## src/rtl/pulse_width_decoder.sv

```systemverilog
// pulse_width_decoder
// Measures the high width of an asynchronous pulse line in clock cycles and
// presents each measurement as raw and offset-corrected values on a
// valid/ready output. A long low gap produces a zero-width result, and a line
// held high too long is reported as stuck instead of being measured.

module pulse_width_decoder #(
  parameter logic [31:0] OFFSET      = 32'd25000000,
  parameter logic [31:0] MIN_WIDTH   = 32'd2,
  parameter logic [31:0] MAX_WIDTH   = 32'd60000000,
  parameter logic [31:0] GAP_TIMEOUT = 32'd100000000
) (
  input  logic        clock_50_mhz,
  input  logic        reset_n,
  input  logic        pulse_in,
  output logic [31:0] count_raw,
  output logic [31:0] count_signed,
  output logic        count_valid,
  input  logic        count_ready,
  output logic [15:0] frame_count,
  output logic        overrun,
  output logic        stuck
);

  localparam logic [1:0] ST_IDLE    = 2'd0;
  localparam logic [1:0] ST_MEASURE = 2'd1;
  localparam logic [1:0] ST_STUCK   = 2'd2;

  logic        r_sync1;
  logic        r_sync2;
  logic        r_p_d;
  logic [1:0]  r_state;
  logic [31:0] r_width;
  logic [31:0] r_gap;
  logic        r_stuck;
  logic [31:0] r_raw;
  logic [31:0] r_signed;
  logic        r_valid;
  logic [15:0] r_frame;
  logic        r_overrun;

  logic        w_rise;
  logic        w_fall;
  logic [31:0] w_width_next;
  logic [31:0] w_gap_next;
  logic        w_timeout;
  logic        w_result;
  logic [31:0] w_result_width;
  logic        w_accept;

  // r_sync2 is the synchronized line; r_p_d is its one-cycle-old copy.
  assign w_rise       = r_sync2 & ~r_p_d;
  assign w_fall       = ~r_sync2 & r_p_d;
  assign w_width_next = r_width + 32'd1;
  assign w_gap_next   = r_gap + 32'd1;
  assign w_timeout    = (r_state == ST_IDLE) && !r_sync2 && (w_gap_next == GAP_TIMEOUT);
  assign w_accept     = r_valid & count_ready;

  // Two-flop synchronizer plus the delayed copy used for edge detection.
  always_ff @(posedge clock_50_mhz) begin
    // NOTE: reset is sampled on the clock edge, so it sits inside the clocked branch, not the sensitivity list.
    if (!reset_n) begin
      r_sync1 <= 1'b0;
      r_sync2 <= 1'b0;
      r_p_d   <= 1'b0;
    end else begin
      // NOTE: non-blocking assignments let every flop sample the old value of its neighbour, forming a real shift chain.
      r_sync1 <= pulse_in;
      r_sync2 <= r_sync1;
      r_p_d   <= r_sync2;
    end
  end

  // Decide whether this cycle produces a result and which width it carries.
  always_comb begin
    // NOTE: defaults first so every path assigns every output and no latch is inferred.
    w_result       = 1'b0;
    w_result_width = 32'd0;
    if (r_state == ST_MEASURE && w_fall && (r_width >= MIN_WIDTH)) begin
      w_result       = 1'b1;
      w_result_width = r_width;
    end else if (w_timeout) begin
      w_result       = 1'b1;
      w_result_width = 32'd0;
    end
  end

  // Measurement FSM with width and gap counters; width saturates at MAX_WIDTH by entering STUCK.
  always_ff @(posedge clock_50_mhz) begin
    if (!reset_n) begin
      r_state <= ST_IDLE;
      r_width <= 32'd0;
      r_gap   <= 32'd0;
      r_stuck <= 1'b0;
    end else begin
      case (r_state)
        ST_IDLE: begin
          if (w_rise) begin
            r_state <= ST_MEASURE;
            r_width <= 32'd1;
            r_gap   <= 32'd0;
          end else if (!r_sync2) begin
            r_gap <= w_timeout ? 32'd0 : w_gap_next;
          end
        end
        ST_MEASURE: begin
          if (w_fall) begin
            r_state <= ST_IDLE;
          end else if (r_sync2) begin
            r_width <= w_width_next;
            if (w_width_next == MAX_WIDTH) begin
              r_state <= ST_STUCK;
              r_stuck <= 1'b1;
            end
          end
        end
        ST_STUCK: begin
          if (w_fall) begin
            r_state <= ST_IDLE;
            r_stuck <= 1'b0;
          end
        end
        default: r_state <= ST_IDLE;
      endcase
    end
  end

  // Output holding register with valid/ready handshake, frame counter and sticky overrun.
  always_ff @(posedge clock_50_mhz) begin
    if (!reset_n) begin
      r_raw     <= 32'd0;
      r_signed  <= 32'd0;
      r_valid   <= 1'b0;
      r_frame   <= 16'd0;
      r_overrun <= 1'b0;
    end else begin
      if (w_accept) begin
        r_frame <= r_frame + 16'd1;
      end
      if (w_result) begin
        if (!r_valid || w_accept) begin
          r_raw    <= w_result_width;
          r_signed <= w_result_width - OFFSET;
          r_valid  <= 1'b1;
        end else begin
          r_overrun <= 1'b1;
        end
      end else if (w_accept) begin
        r_valid <= 1'b0;
      end
    end
  end

  assign count_raw    = r_raw;
  assign count_signed = r_signed;
  assign count_valid  = r_valid;
  assign frame_count  = r_frame;
  assign overrun      = r_overrun;
  assign stuck        = r_stuck;

endmodule

```

## config.mk

```make
export PLATFORM = asap7
export DESIGN_NAME = pulse_width_decoder
export DESIGN_NICKNAME = d
export VERILOG_FILES = /design/src/rtl/pulse_width_decoder.sv
export SDC_FILE = /design/constraint.sdc
export NUM_CORES = 1
export LEC_CHECK = 0
export BUFFER_PORTS_ARGS = -buffer_cell BUFx4_ASAP7_75t_R
export CORE_UTILIZATION = 55
export CORNER = WC
export CTS_CLUSTER_DIAMETER = 50
export DETAILED_ROUTE_END_ITERATION = 10
export GPL_ROUTABILITY_DRIVEN = 0
export PLACE_DENSITY = 0.79
export SETUP_SLACK_MARGIN = 15.0
export SLEW_MARGIN = 25
export SYNTH_ARGS = -nofsm -noshare
export SYNTH_HDL_FRONTEND = slang
export SYNTH_SLANG_ARGS = --single-unit
```

## constraint.sdc

```tcl
# times in ps, capacitances in fF
create_clock -name clock_50_mhz -period 715 [get_ports clock_50_mhz]
set_input_delay 71.5 -clock clock_50_mhz [delete_from_list [all_inputs] [get_ports clock_50_mhz]]
set_output_delay 71.5 -clock clock_50_mhz [all_outputs]
set_load 1 [all_outputs]
```

==> summary.txt, run 1 <==
Status -> finished clean
Row cnt -> 55
Largest net degree at the start of global routing -> 73
Post-layout util -> 63.3%
Clk slew on worst S/H paths -> 23 ps
Reg2reg start -> r_gap[8]
Root buffer cell -> BUFx4
Layout cell share with drive strength beyond 1 -> 35.2%
Post-synthesis sequential area ratio -> 34.4%
Worst R2R Setup Slack -> 23 ps
Clock Sinks -> 146
Via count of the first global-routing pass -> 8253
CTS H-tree lvls -> 4
Cell depth of the worst hold path -> 3
Slowest cell on crit path -> OR3x1
Cell Pwr Density -> 2930 nW/um^2
Syn Nets -> 1011
Clk network pwr share -> 48.7%
Endpoints failing setup -> 0
Gate count of the mapped netlist -> 1007
Clock insertion delay at the later pin of the skew report -> 126 ps
Synth area leaders -> DFFHQNx1 34%, BUFx2 5.4%, OR3x1 5.2%
Crit share post-route -> 96.8%
Clk_skew -> 9.66 ps
Post-synth top cells -> 146 x DFFHQNx1, 124 x INVx1, 91 x BUFx2, 74 x OR3x1, 63 x AND3x1
Pint -> 320 uW
Min Tclk post-route -> 692 ps
Mapped cell area -> 124 sq um
Final net count -> 1098
Max-cap viol count -> 0
WS Path Type -> flip-flop to flip-flop
WP buf/inv -> 1
Switch share -> 21.8%
Switching power -> 89.9 uW
Logic gate share of total power -> 4.6%
Final Hold Vio Count -> 0
CTS tree -> built
Synthesis Warnings -> 1
DR iter-0 viols -> 230
Worst Hold Endpoint -> r_sync1
Die Y-Extent -> 17.0 um
Ys flop type -> DFFHQNx1
Arr. time, crit path -> 808 ps
Die Wd -> 17.0 um
Crit path max fanout -> 17
CP peak stage delay -> 102 ps
Yosys reg bits -> 146
Most used cell, CP -> OR3x1
Post-synthesis cell type count -> 32
Worst setup SP type -> flip-flop
DR pass1 iterations -> 4
Routed vias/inst -> 7.64
Flop pwr share -> 46.7%
Worst min-delay path category -> primary input to flip-flop
Peak VDD IR -> 1.38 mV
Vias -> 9302
Gr usage total -> 10.7%
Design Area, Final -> 141 sq um
Fin Setup TNS -> 0 ps
Number of port buffers -> 86
Area leader, netlist -> DFFHQNx1
Critical path's top delay family -> simple AND/OR/NAND/NOR gates
Leakage -> 2190 nW
DRT Wirelength -> 2550 um
First-pass GRT wire length -> 4030 um
Post-route antenna net violation count -> 0
Max Fclk -> 1450 MHz
Count leader, synth -> DFFHQNx1
Initial Util -> 55.8%
Post-DP HPWL -> 1860 um
Max transition margin -> 30.8%
Hold Slack -> 13.1 ps
DRC -> 0
Synth async-reset ratio -> 0%
WL/cell -> 2.09 um
Worst Tran Pin Value -> 221 ps
R2R depth -> 9
Reg2reg end -> r_gap[14]
Core box area -> 222 sq um
Pwr Total -> 412 uW
Synth top area share -> 34.4%
Max Slew Vio Count -> 0
Placed inst area -> 134 sq um
Worst path cell trace -> OR5x1, OR4x1, BUFx6f, OR3x1, XOR2x2, OR5x1, OR3x1, AND5x1, OR3x1
Maximum clock insertion buffer count -> 2
CTS Buf Count -> 17
Hold Path Origin -> pulse_in
CP endpoint kind -> flip-flop
CP Data Required Time -> 831 ps
Total congestion overflow -> 0
# IOs -> 87
Area grow syn2layout -> 13.6%
Syn Area/Cell -> 0.123 sq um
ANT cells -> 0
RSZ-0062 raised after global routing -> false
Die Footprint -> 289 sq um
## placed cells by master, fill, tap and decap left out, types with 2 or more instances in the layout
master | Yosys | final
OAI21x1 | 25 | 25
INVx1 | 124 | 123
XNOR2x2 | 32 | 32
BUFx24 | 0 | 3
AND4x1 | 22 | 22
INVx5 | 0 | 3
AOI21x1 | 14 | 14
AO32x1 | 17 | 17
OAI22x1 | 3 | 3
XOR2x2 | 10 | 10
AO22x1 | 2 | 2
AND5x1 | 11 | 11
INVx3 | 0 | 4
NAND2x1 | 26 | 25
OR5x1 | 22 | 22
OA21x2 | 50 | 50
OA211x2 | 20 | 20
NOR3x1 | 9 | 9
DFFHQNx1 | 146 | 146
OR3x1 | 74 | 71
BUFx2 | 91 | 71
OR3x2 | 0 | 3
AOI211x1 | 33 | 33
AO21x1 | 35 | 35
NOR2x1 | 56 | 56
BUFx4 | 0 | 87
OR2x2 | 32 | 32
AND2x2 | 40 | 40
BUFx10 | 0 | 17
AND3x1 | 63 | 63
AOI22x1 | 3 | 3
BUFx6f | 2 | 5
BUFx3 | 2 | 5
OR4x1 | 36 | 36
OA31x2 | 4 | 4
## how the worst max path moves through the flow
stage / cells after the start / endpoint / startpoint
finish: 9 / r_gap[14] / r_gap[8]
global route: 11 / count_signed[19] / r_gap[8]
CTS: 10 / count_signed[19] / r_gap[8]
detailed placement: 9 / count_signed[26] / r_gap[8]
global placement: 9 / count_signed[19] / r_gap[8]
floorplan: 10 / count_signed[21] / r_gap[0]
## layer usage
layer	track usage (%)	share of wire, %	routed length [um]	vias to the layer above
M1	-	-	-	3657
M3	20.8	48	1220	634
M4	3.19	12	304	69
M2	26.1	38	967	4942
M5	2.11	2.2	55	0
M7	0	0	0	-
M6	0	0	0	0
## metrics by stage
stage / std cells / setup WS (ps)
after CTS: 1208 / 19.3
after global routing: 1217 / 13.2
after detailed placement: 1175 / 12.7
final: 1217 / 23.1
after global placement: 1175 / 21.2
after floorplan: 1007 / 12.7
## power groups by stage
stage                     sequential [mW]  combinational, mW  clock (mW)
final                               0.193             0.0190       0.200
after global routing                0.192             0.0198       0.208
after CTS                           0.193             0.0186       0.201
after detailed placement            0.199             0.0185           0
after global placement              0.199             0.0184           0
after floorplan                     0.200             0.0159           0
## logic make-up after synthesis
logic type / after synthesis / share of synthesized area [%]
AO/OA/AOI/OAI: 208 / 20.4
XOR/XNOR: 42 / 5.44
buffers and inverters: 220 / 10.2
flip-flops: 146 / 34.4
AND/OR/NAND/NOR: 391 / 29.6
## state kept, by name (all words and copies together) (netlist names), 2 cells and up
| register | flops |
|---|---|
| r_state | 2 |
| r_gap | 32 |
| count_signed | 26 |
| count_raw | 32 |
| frame_count | 16 |
| r_width | 32 |
## final cells by class
cell class	count	area (sq um)
multi-input cells	641	68.8
flip-flops and latches	146	42.6
inverters	124	5.44
clock buffers	24	5.10
repair buffers	164	14.9
clock inverters	8	0.714
fillers	1090	81.4
well taps	110	3.21
## repair_timing
action / CTS / global route
hold endpoints to repair: 1 / 0
gates resized for setup: 2 / 5
setup buffers: 0 / 7
hold buffers: 1 / 0
setup endpoints to repair: 4 / 8
pin swaps: 0 / 7
## worst min-delay path, cell delays in order
cell,delay [ps]
BUFx2,23
BUFx4,37
AND2x2,29
No activity file was read; power rests on OpenSTA's default activity.
==> inputs of run 2 (changes only) <==
--- a/config.mk
+++ b/config.mk
@@ -12,7 +12,7 @@
 export DETAILED_ROUTE_END_ITERATION = 10
 export GPL_ROUTABILITY_DRIVEN = 0
 export PLACE_DENSITY = 0.79
-export SETUP_SLACK_MARGIN = 15.0
+export SETUP_SLACK_MARGIN = 30.0
 export SLEW_MARGIN = 25
 export SYNTH_ARGS = -nofsm -noshare
 export SYNTH_HDL_FRONTEND = slang
==> run 2 against run 1 <==
  * Routed wire length barely moved
  * Worst setup slack improved by 16 ps
  * Via count rose by 1.0%
  * Largest power group unchanged
  * Final cell count rose by 0.49%
  * Clock power rose by 8%
  * Clock-buffer cell count rose by 2
  * Maximum frequency rose by 2.3%
  * Global-route usage barely moved
  * Power rose by 4.2%
  * Combinational power rose by 4%
  * Sequential share of layout area fell by 0.32 points
==> summary.txt, run 2 (synthesis results as in run 1) <==
Status -> finished clean
Clock Sinks -> 146 (unchanged)
Min Tclk post-route -> 676 ps (-15.6 ps)
Max transition margin -> 37.1% (+6.3 points)
Pint -> 337 uW (+5.3%)
R2R depth -> 10 (+1)
Die Footprint -> 289 sq um (unchanged)
Crit share post-route -> 94.6% (-2.2 points)
CTS tree -> built
Switch share -> 21.0% (-0.80 points)
DR pass1 iterations -> 4 (unchanged)
Total congestion overflow -> 0 (unchanged)
Commonest non-fill, non-tap cells in the layout -> 146 x DFFHQNx1, 123 x INVx1, 87 x BUFx4, 71 x OR3x1, 69 x BUFx2
DR iter-0 viols -> 324 (+41%)
First-pass GRT wire length -> 4040 um (about the same)
Row cnt -> 55 (unchanged)
Crit path from -> r_gap[0]
DRC -> 0 (unchanged)
Clk_skew -> 8.67 ps (-0.992 ps)
Routed vias/inst -> 7.68 (+0.51%)
Vias -> 9396 (+1.0%)
CTS Buf Count -> 17 (unchanged)
Reg2reg start -> r_gap[0]
Worst R2R Setup Slack -> 39 ps (+16 ps)
Reg2reg end -> count_signed[21]
CP endpoint kind -> flip-flop
Clock insertion delay at the later pin of the skew report -> 126 ps (about the same)
WL/cell -> 2.08 um (-0.41%)
Leakage -> 2230 nW (+1.6%)
Core box area -> 222 sq um (unchanged)
WS Path Type -> flip-flop to flip-flop
Worst Tran Pin Value -> 201 ps (-20.1 ps)
Maximum clock insertion buffer count -> 2 (unchanged)
Endpoints failing setup -> 0 (unchanged)
Layout cell share with drive strength beyond 1 -> 35.6% (+0.35 points)
Post-layout util -> 64.0% (+0.67 points)
Fin Setup TNS -> 0 ps (unchanged)
ANT cells -> 0 (unchanged)
RSZ-0062 raised after global routing -> true
CTS H-tree lvls -> 4 (unchanged)
Worst setup SP type -> flip-flop
Final net count -> 1104 (+0.55%)
Number of port buffers -> 86 (unchanged)
CP endpoint -> count_signed[21]
# IOs -> 87 (unchanged)
Final Hold Vio Count -> 0 (unchanged)
Arr. time, crit path -> 792 ps (-16 ps)
Gr usage total -> 10.7% (-0.011 points)
Die Y-Extent -> 17.0 um (unchanged)
Pwr Total -> 429 uW (+4.2%)
Initial Util -> 55.8% (unchanged)
Clk slew on worst S/H paths -> 25 ps (+2 ps)
Post-DP HPWL -> 1830 um (-1.5%)
Peak VDD IR -> 1.30 mV (-5.6%)
Max Fclk -> 1480 MHz (+2.3%)
Via count of the first global-routing pass -> 8284 (+0.38%)
Largest net degree at the start of global routing -> 80 (+9.6%)
Logic gate share of total power -> 4.6% (about the same)
Commonest non-fill, non-tap cell in the layout -> DFFHQNx1
CP Data Required Time -> 830 ps (about the same)
Cell Pwr Density -> 3020 nW/um^2 (+3.1%)
Worst min-delay path category -> primary input to flip-flop
Cell depth of the worst hold path -> 2 (-1)
Clk network pwr share -> 50.5% (+1.8 points)
DRT Wirelength -> 2550 um (about the same)
Crit path max fanout -> 17 (unchanged)
Max Slew Vio Count -> 0 (unchanged)
Switching power -> 90.3 uW (+0.38%)
Max-cap viol count -> 0 (unchanged)
Area grow syn2layout -> 14.8%
Post-route antenna net violation count -> 0 (unchanged)
Root buffer cell -> BUFx4
Hold Path Origin -> reset_n
Flop pwr share -> 44.9% (-1.8 points)
Die Wd -> 17.0 um (unchanged)
[run 2: worst min-delay path by stage]
stage / endpoint / slack (ps)
floorplan: r_sync2 / 72
global placement: r_sync2 / 72
detailed placement: r_sync2 / 73
CTS: r_sync1 / 12
global route: r_sync1 / 7
finish: r_gap[30] / 12
[run 2: critical path, stage by stage (launching register included)]
cell	delay (ps)
DFFHQNx1	80
OR5x1	81
OR4x1	63
BUFx6f	40
OR4x1	61
XNOR2x2	46
OR5x1	89
OR3x2	74
BUFx3	37
AO22x1	37
OA211x2	53
[run 2: per-stage QoR]
stage / instance area, sq um / cells / hold WS [ps] / worst slack, ps
CTS: 140 / 1207 / 12.3 / 30.4
global route: 142 / 1223 / 7.32 / 23.6
detailed placement: 134 / 1172 / 72.9 / 16.4
floorplan: 124 / 1007 / 71.7 / 12.7
finish: 142 / 1223 / 12.4 / 38.7
global placement: 134 / 1172 / 72.1 / 18.8
[run 2: layout make-up]
class	instances	area [sq um]
clock buffers	26	5.83
clock inverters	6	0.539
fillers	1105	79.9
inverters	124	5.44
multi-input cells	641	68.8
flip-flops and latches	146	42.6
well taps	110	3.21
repair buffers	170	15.8
[run 2: per-layer routing]
layer | vias up | wire [um] | GRT usage (%)
M1 | 3669 | - | -
M3 | 628 | 1240 | 21.0
M4 | 89 | 290 | 3.20
M6 | 0 | 0 | 0
M2 | 5008 | 954 | 25.8
M5 | 2 | 63 | 2.24
M7 | - | 0 | 0
[run 2: timing repair]
item,in CTS,in global routing
pin swaps,2,6
hold endpoints to repair,1,0
hold buffers,1,0
endpoints found under the setup margin,21,30
setup buffers,2,12
gates resized for setup,2,5
[run 2: power by group through the flow]
stage / clock network [mW] / registers [mW] / logic [mW]
2_1_floorplan: 0 / 0.200 / 0.0159
3_3_place_gp: 0 / 0.199 / 0.0184
3_5_place_dp: 0 / 0.199 / 0.0184
4_1_cts: 0.217 / 0.193 / 0.0185
5_1_grt: 0.224 / 0.192 / 0.0206
6_report: 0.217 / 0.193 / 0.0198
==> inputs of run 3 (changes only) <==
--- a/config.mk
+++ b/config.mk
@@ -5,13 +5,14 @@
 export SDC_FILE = /design/constraint.sdc
 export NUM_CORES = 1
 export LEC_CHECK = 0
-export BUFFER_PORTS_ARGS = -buffer_cell BUFx4_ASAP7_75t_R
-export CORE_UTILIZATION = 55
+export BUFFER_PORTS_ARGS = -buffer_cell BUFx2_ASAP7_75t_R
+export CORE_UTILIZATION = 56
 export CORNER = WC
+export CTS_BUF_LIST = BUFx8_ASAP7_75t_R
 export CTS_CLUSTER_DIAMETER = 50
 export DETAILED_ROUTE_END_ITERATION = 10
 export GPL_ROUTABILITY_DRIVEN = 0
-export PLACE_DENSITY = 0.79
+export PLACE_DENSITY = 0.8
 export SETUP_SLACK_MARGIN = 30.0
 export SLEW_MARGIN = 25
 export SYNTH_ARGS = -nofsm -noshare
==> run 3 against run 2 <==
  * Non-clock buffer count grew 4
  * Power shrank 16%
  * Worst setup slack lost 10 ps
  * Flip-flop and latch count is the same
  * Die area shrank 1.6%
==> summary.txt, run 3 (synthesis results as in run 1) <==
Post-route setup slack -> 28.7 ps (-10.1 ps)
First-pass GRT wire length -> 3940 um (-2.3%)
Core box area -> 216 sq um (-2.9%)
Largest net degree at the start of global routing -> 71 (-11%)
Max-cap viol count -> 0 (unchanged)
Total congestion overflow -> 0 (unchanged)
Max transition margin -> 34.7% (-2.3 points)
Post-DP HPWL -> 1830 um (about the same)
CP peak stage delay -> 88 ps (about the same)
Inst Count DP -> 1176 (+0.34%)
Routed vias/inst -> 7.60 (-1.1%)
DR iter-0 viols -> 235 (-27%)
Post-layout util -> 63.9% (-0.074 points)
Fin Setup TNS -> 0 ps (unchanged)
DRT Wirelength -> 2520 um (-1.0%)
Critical path's top delay family -> simple AND/OR/NAND/NOR gates
DRC -> 0 (unchanged)
Place WS -> -2.84 ps (-19.3 ps)
WP buf/inv -> 2 (unchanged)
Max Fclk -> 1460 MHz (-1.5%)
Max Slew Vio Count -> 0 (unchanged)
Leakage -> 2020 nW (-9.5%)
Crit path max fanout -> 17 (unchanged)
Peak VDD IR -> 1.11 mV (-15%)
CP Data Required Time -> 797 ps (-33 ps)
Worst Tran Pin Value -> 209 ps (+7.48 ps)
ANT cells -> 0 (unchanged)
R2R depth -> 10 (unchanged)
Final net count -> 1109 (+0.45%)
Min Tclk post-route -> 686 ps (+10.1 ps)
Arr. time, crit path -> 768 ps (-23 ps)
Slowest cell on crit path -> OR5x1
CTS Buf Count -> 17 (unchanged)
Die Wd -> 16.9 um (-0.79%)
Clk_skew -> 6.63 ps (-2.04 ps)
CTS tree -> built
CP endpoint kind -> flip-flop
Most used cell, CP -> OR4x1
Cell depth of the worst hold path -> 2 (unchanged)
Worst setup SP type -> flip-flop
Maximum clock insertion buffer count -> 2 (unchanged)
Finished Layout Cells -> 1226 (+0.25%)
Endpoints failing setup -> 0 (unchanged)
Worst path cell trace -> OR5x1, OR4x1, BUFx6f, OR4x1, XNOR2x2, OR5x1, BUFx3, OR4x1, OA211x2, AO32x1
Filler instances -> 1101 (-0.36%)
Status -> finished clean
Post-route antenna net violation count -> 0 (unchanged)
WL M4 -> 307 um (+5.9%)
Gr usage total -> 10.5% (-0.14 points)
WP depth -> 10 (unchanged)
Hold Slack -> 9.38 ps (-3.05 ps)
WS Path Type -> flip-flop to flip-flop
Via count of the first global-routing pass -> 8183 (-1.2%)
Commonest non-fill, non-tap cells in the layout -> 159 x BUFx2, 146 x DFFHQNx1, 125 x INVx1, 71 x OR3x1, 63 x AND3x1
Clock Sinks -> 146 (unchanged)
Die Footprint -> 285 sq um (-1.6%)
WL/cell -> 2.06 um (-1.3%)
Number of port buffers -> 86 (unchanged)
DR pass1 iterations -> 4 (unchanged)
Root buffer cell -> BUFx8
Initial Util -> 57.4% (+1.7 points)
Final Hold Vio Count -> 0 (unchanged)
Die Y-Extent -> 16.9 um (-0.79%)
WL M2 -> 924 um (-3.1%)
Clock insertion delay at the later pin of the skew report -> 92 ps (-35 ps)
Area grow syn2layout -> 11.3%
Row cnt -> 54 (-1.8%)
Layout cell share with drive strength beyond 1 -> 35.8% (+0.20 points)
CTS H-tree lvls -> 4 (unchanged)
RSZ-0062 raised after global routing -> true
# IOs -> 87 (unchanged)
Routed wl M3 -> 1240 um (unchanged)
Cell Pwr Density -> 2600 nW/um^2 (-14%)
Clk slew on worst S/H paths -> 24 ps (about the same)
Crit share post-route -> 96.0% (+1.4 points)
Worst min-delay path category -> primary input to flip-flop
Vias -> 9315 (-0.86%)
Commonest non-fill, non-tap cell in the layout -> BUFx2
## run 3: cell count changes in the layout (fill, tap and decap cells not counted), sizes merged
| cell | previous run | this run |
|---|---|---|
| INV | 130 | 138 |
| NOR3 | 9 | 10 |
| BUF | 196 | 192 |
## run 3: worst register-to-register path: cells and delay by family (launching register included)
family	cells	stage delay, ps
flops	1	81
buf+inv	2	80
xor+xnor	1	45
compound gates	2	108
simple gates	5	363
## run 3: final cells by class
| type | count | area [sq um] | area share, % |
|---|---|---|---|
| multi-input cells | 642 | 69.2 | 50.2 |
| well taps | 108 | 3.15 | 2.28 |
| clock inverters | 14 | 1.11 | 0.803 |
| flip-flops and latches | 146 | 42.6 | 30.9 |
| repair buffers | 174 | 13.3 | 9.66 |
| clock buffers | 18 | 3.15 | 2.28 |
| inverters | 124 | 5.44 | 3.94 |
## run 3: layer usage
| metal | up-vias | share of wire (%) | global-route usage (%) |
|---|---|---|---|
| M7 | - | 0 | 0 |
| M6 | 0 | 0 | 0 |
| M5 | 0 | 2.0 | 2.17 |
| M4 | 70 | 12 | 3.16 |
| M3 | 632 | 49 | 21.1 |
| M2 | 4934 | 37 | 24.9 |
| M1 | 3679 | - | - |
## run 3: path summary, 6_finish.rpt
path	start	end	slack, ps
worst max-delay path	r_gap[6]	r_gap[16]	29
worst min-delay path	pulse_in	r_sync1	9
worst max register to register	r_gap[6]	r_gap[16]	29
worst min register to register	r_sync1	r_sync2	73
## run 3: repair_timing
| item | CTS | global route |
|---|---|---|
| setup buffers | 4 | 11 |
| gates resized for setup | 2 | 7 |
| setup endpoints to repair | 24 | 39 |
| hold buffers | 0 | 0 |
| cloned | 0 | 1 |
| pin swaps | 5 | 8 |
## run 3: where the power goes
group | leakage, nW | switching [mW] | internal (mW)
combinational | 1570 | 0.0115 | 0.00578
clock | 76.4 | 0.0742 | 0.0733
sequential | 367 | 0.000512 | 0.192
total | 2020 | 0.0862 | 0.271
## run 3: stage by stage
step / total power [mW] / area [sq um]
2_1_floorplan: 0.215 / 124
5_1_grt: 0.366 / 138
4_1_cts: 0.359 / 136
6_report: 0.359 / 138
3_3_place_gp: 0.217 / 132
3_5_place_dp: 0.217 / 132
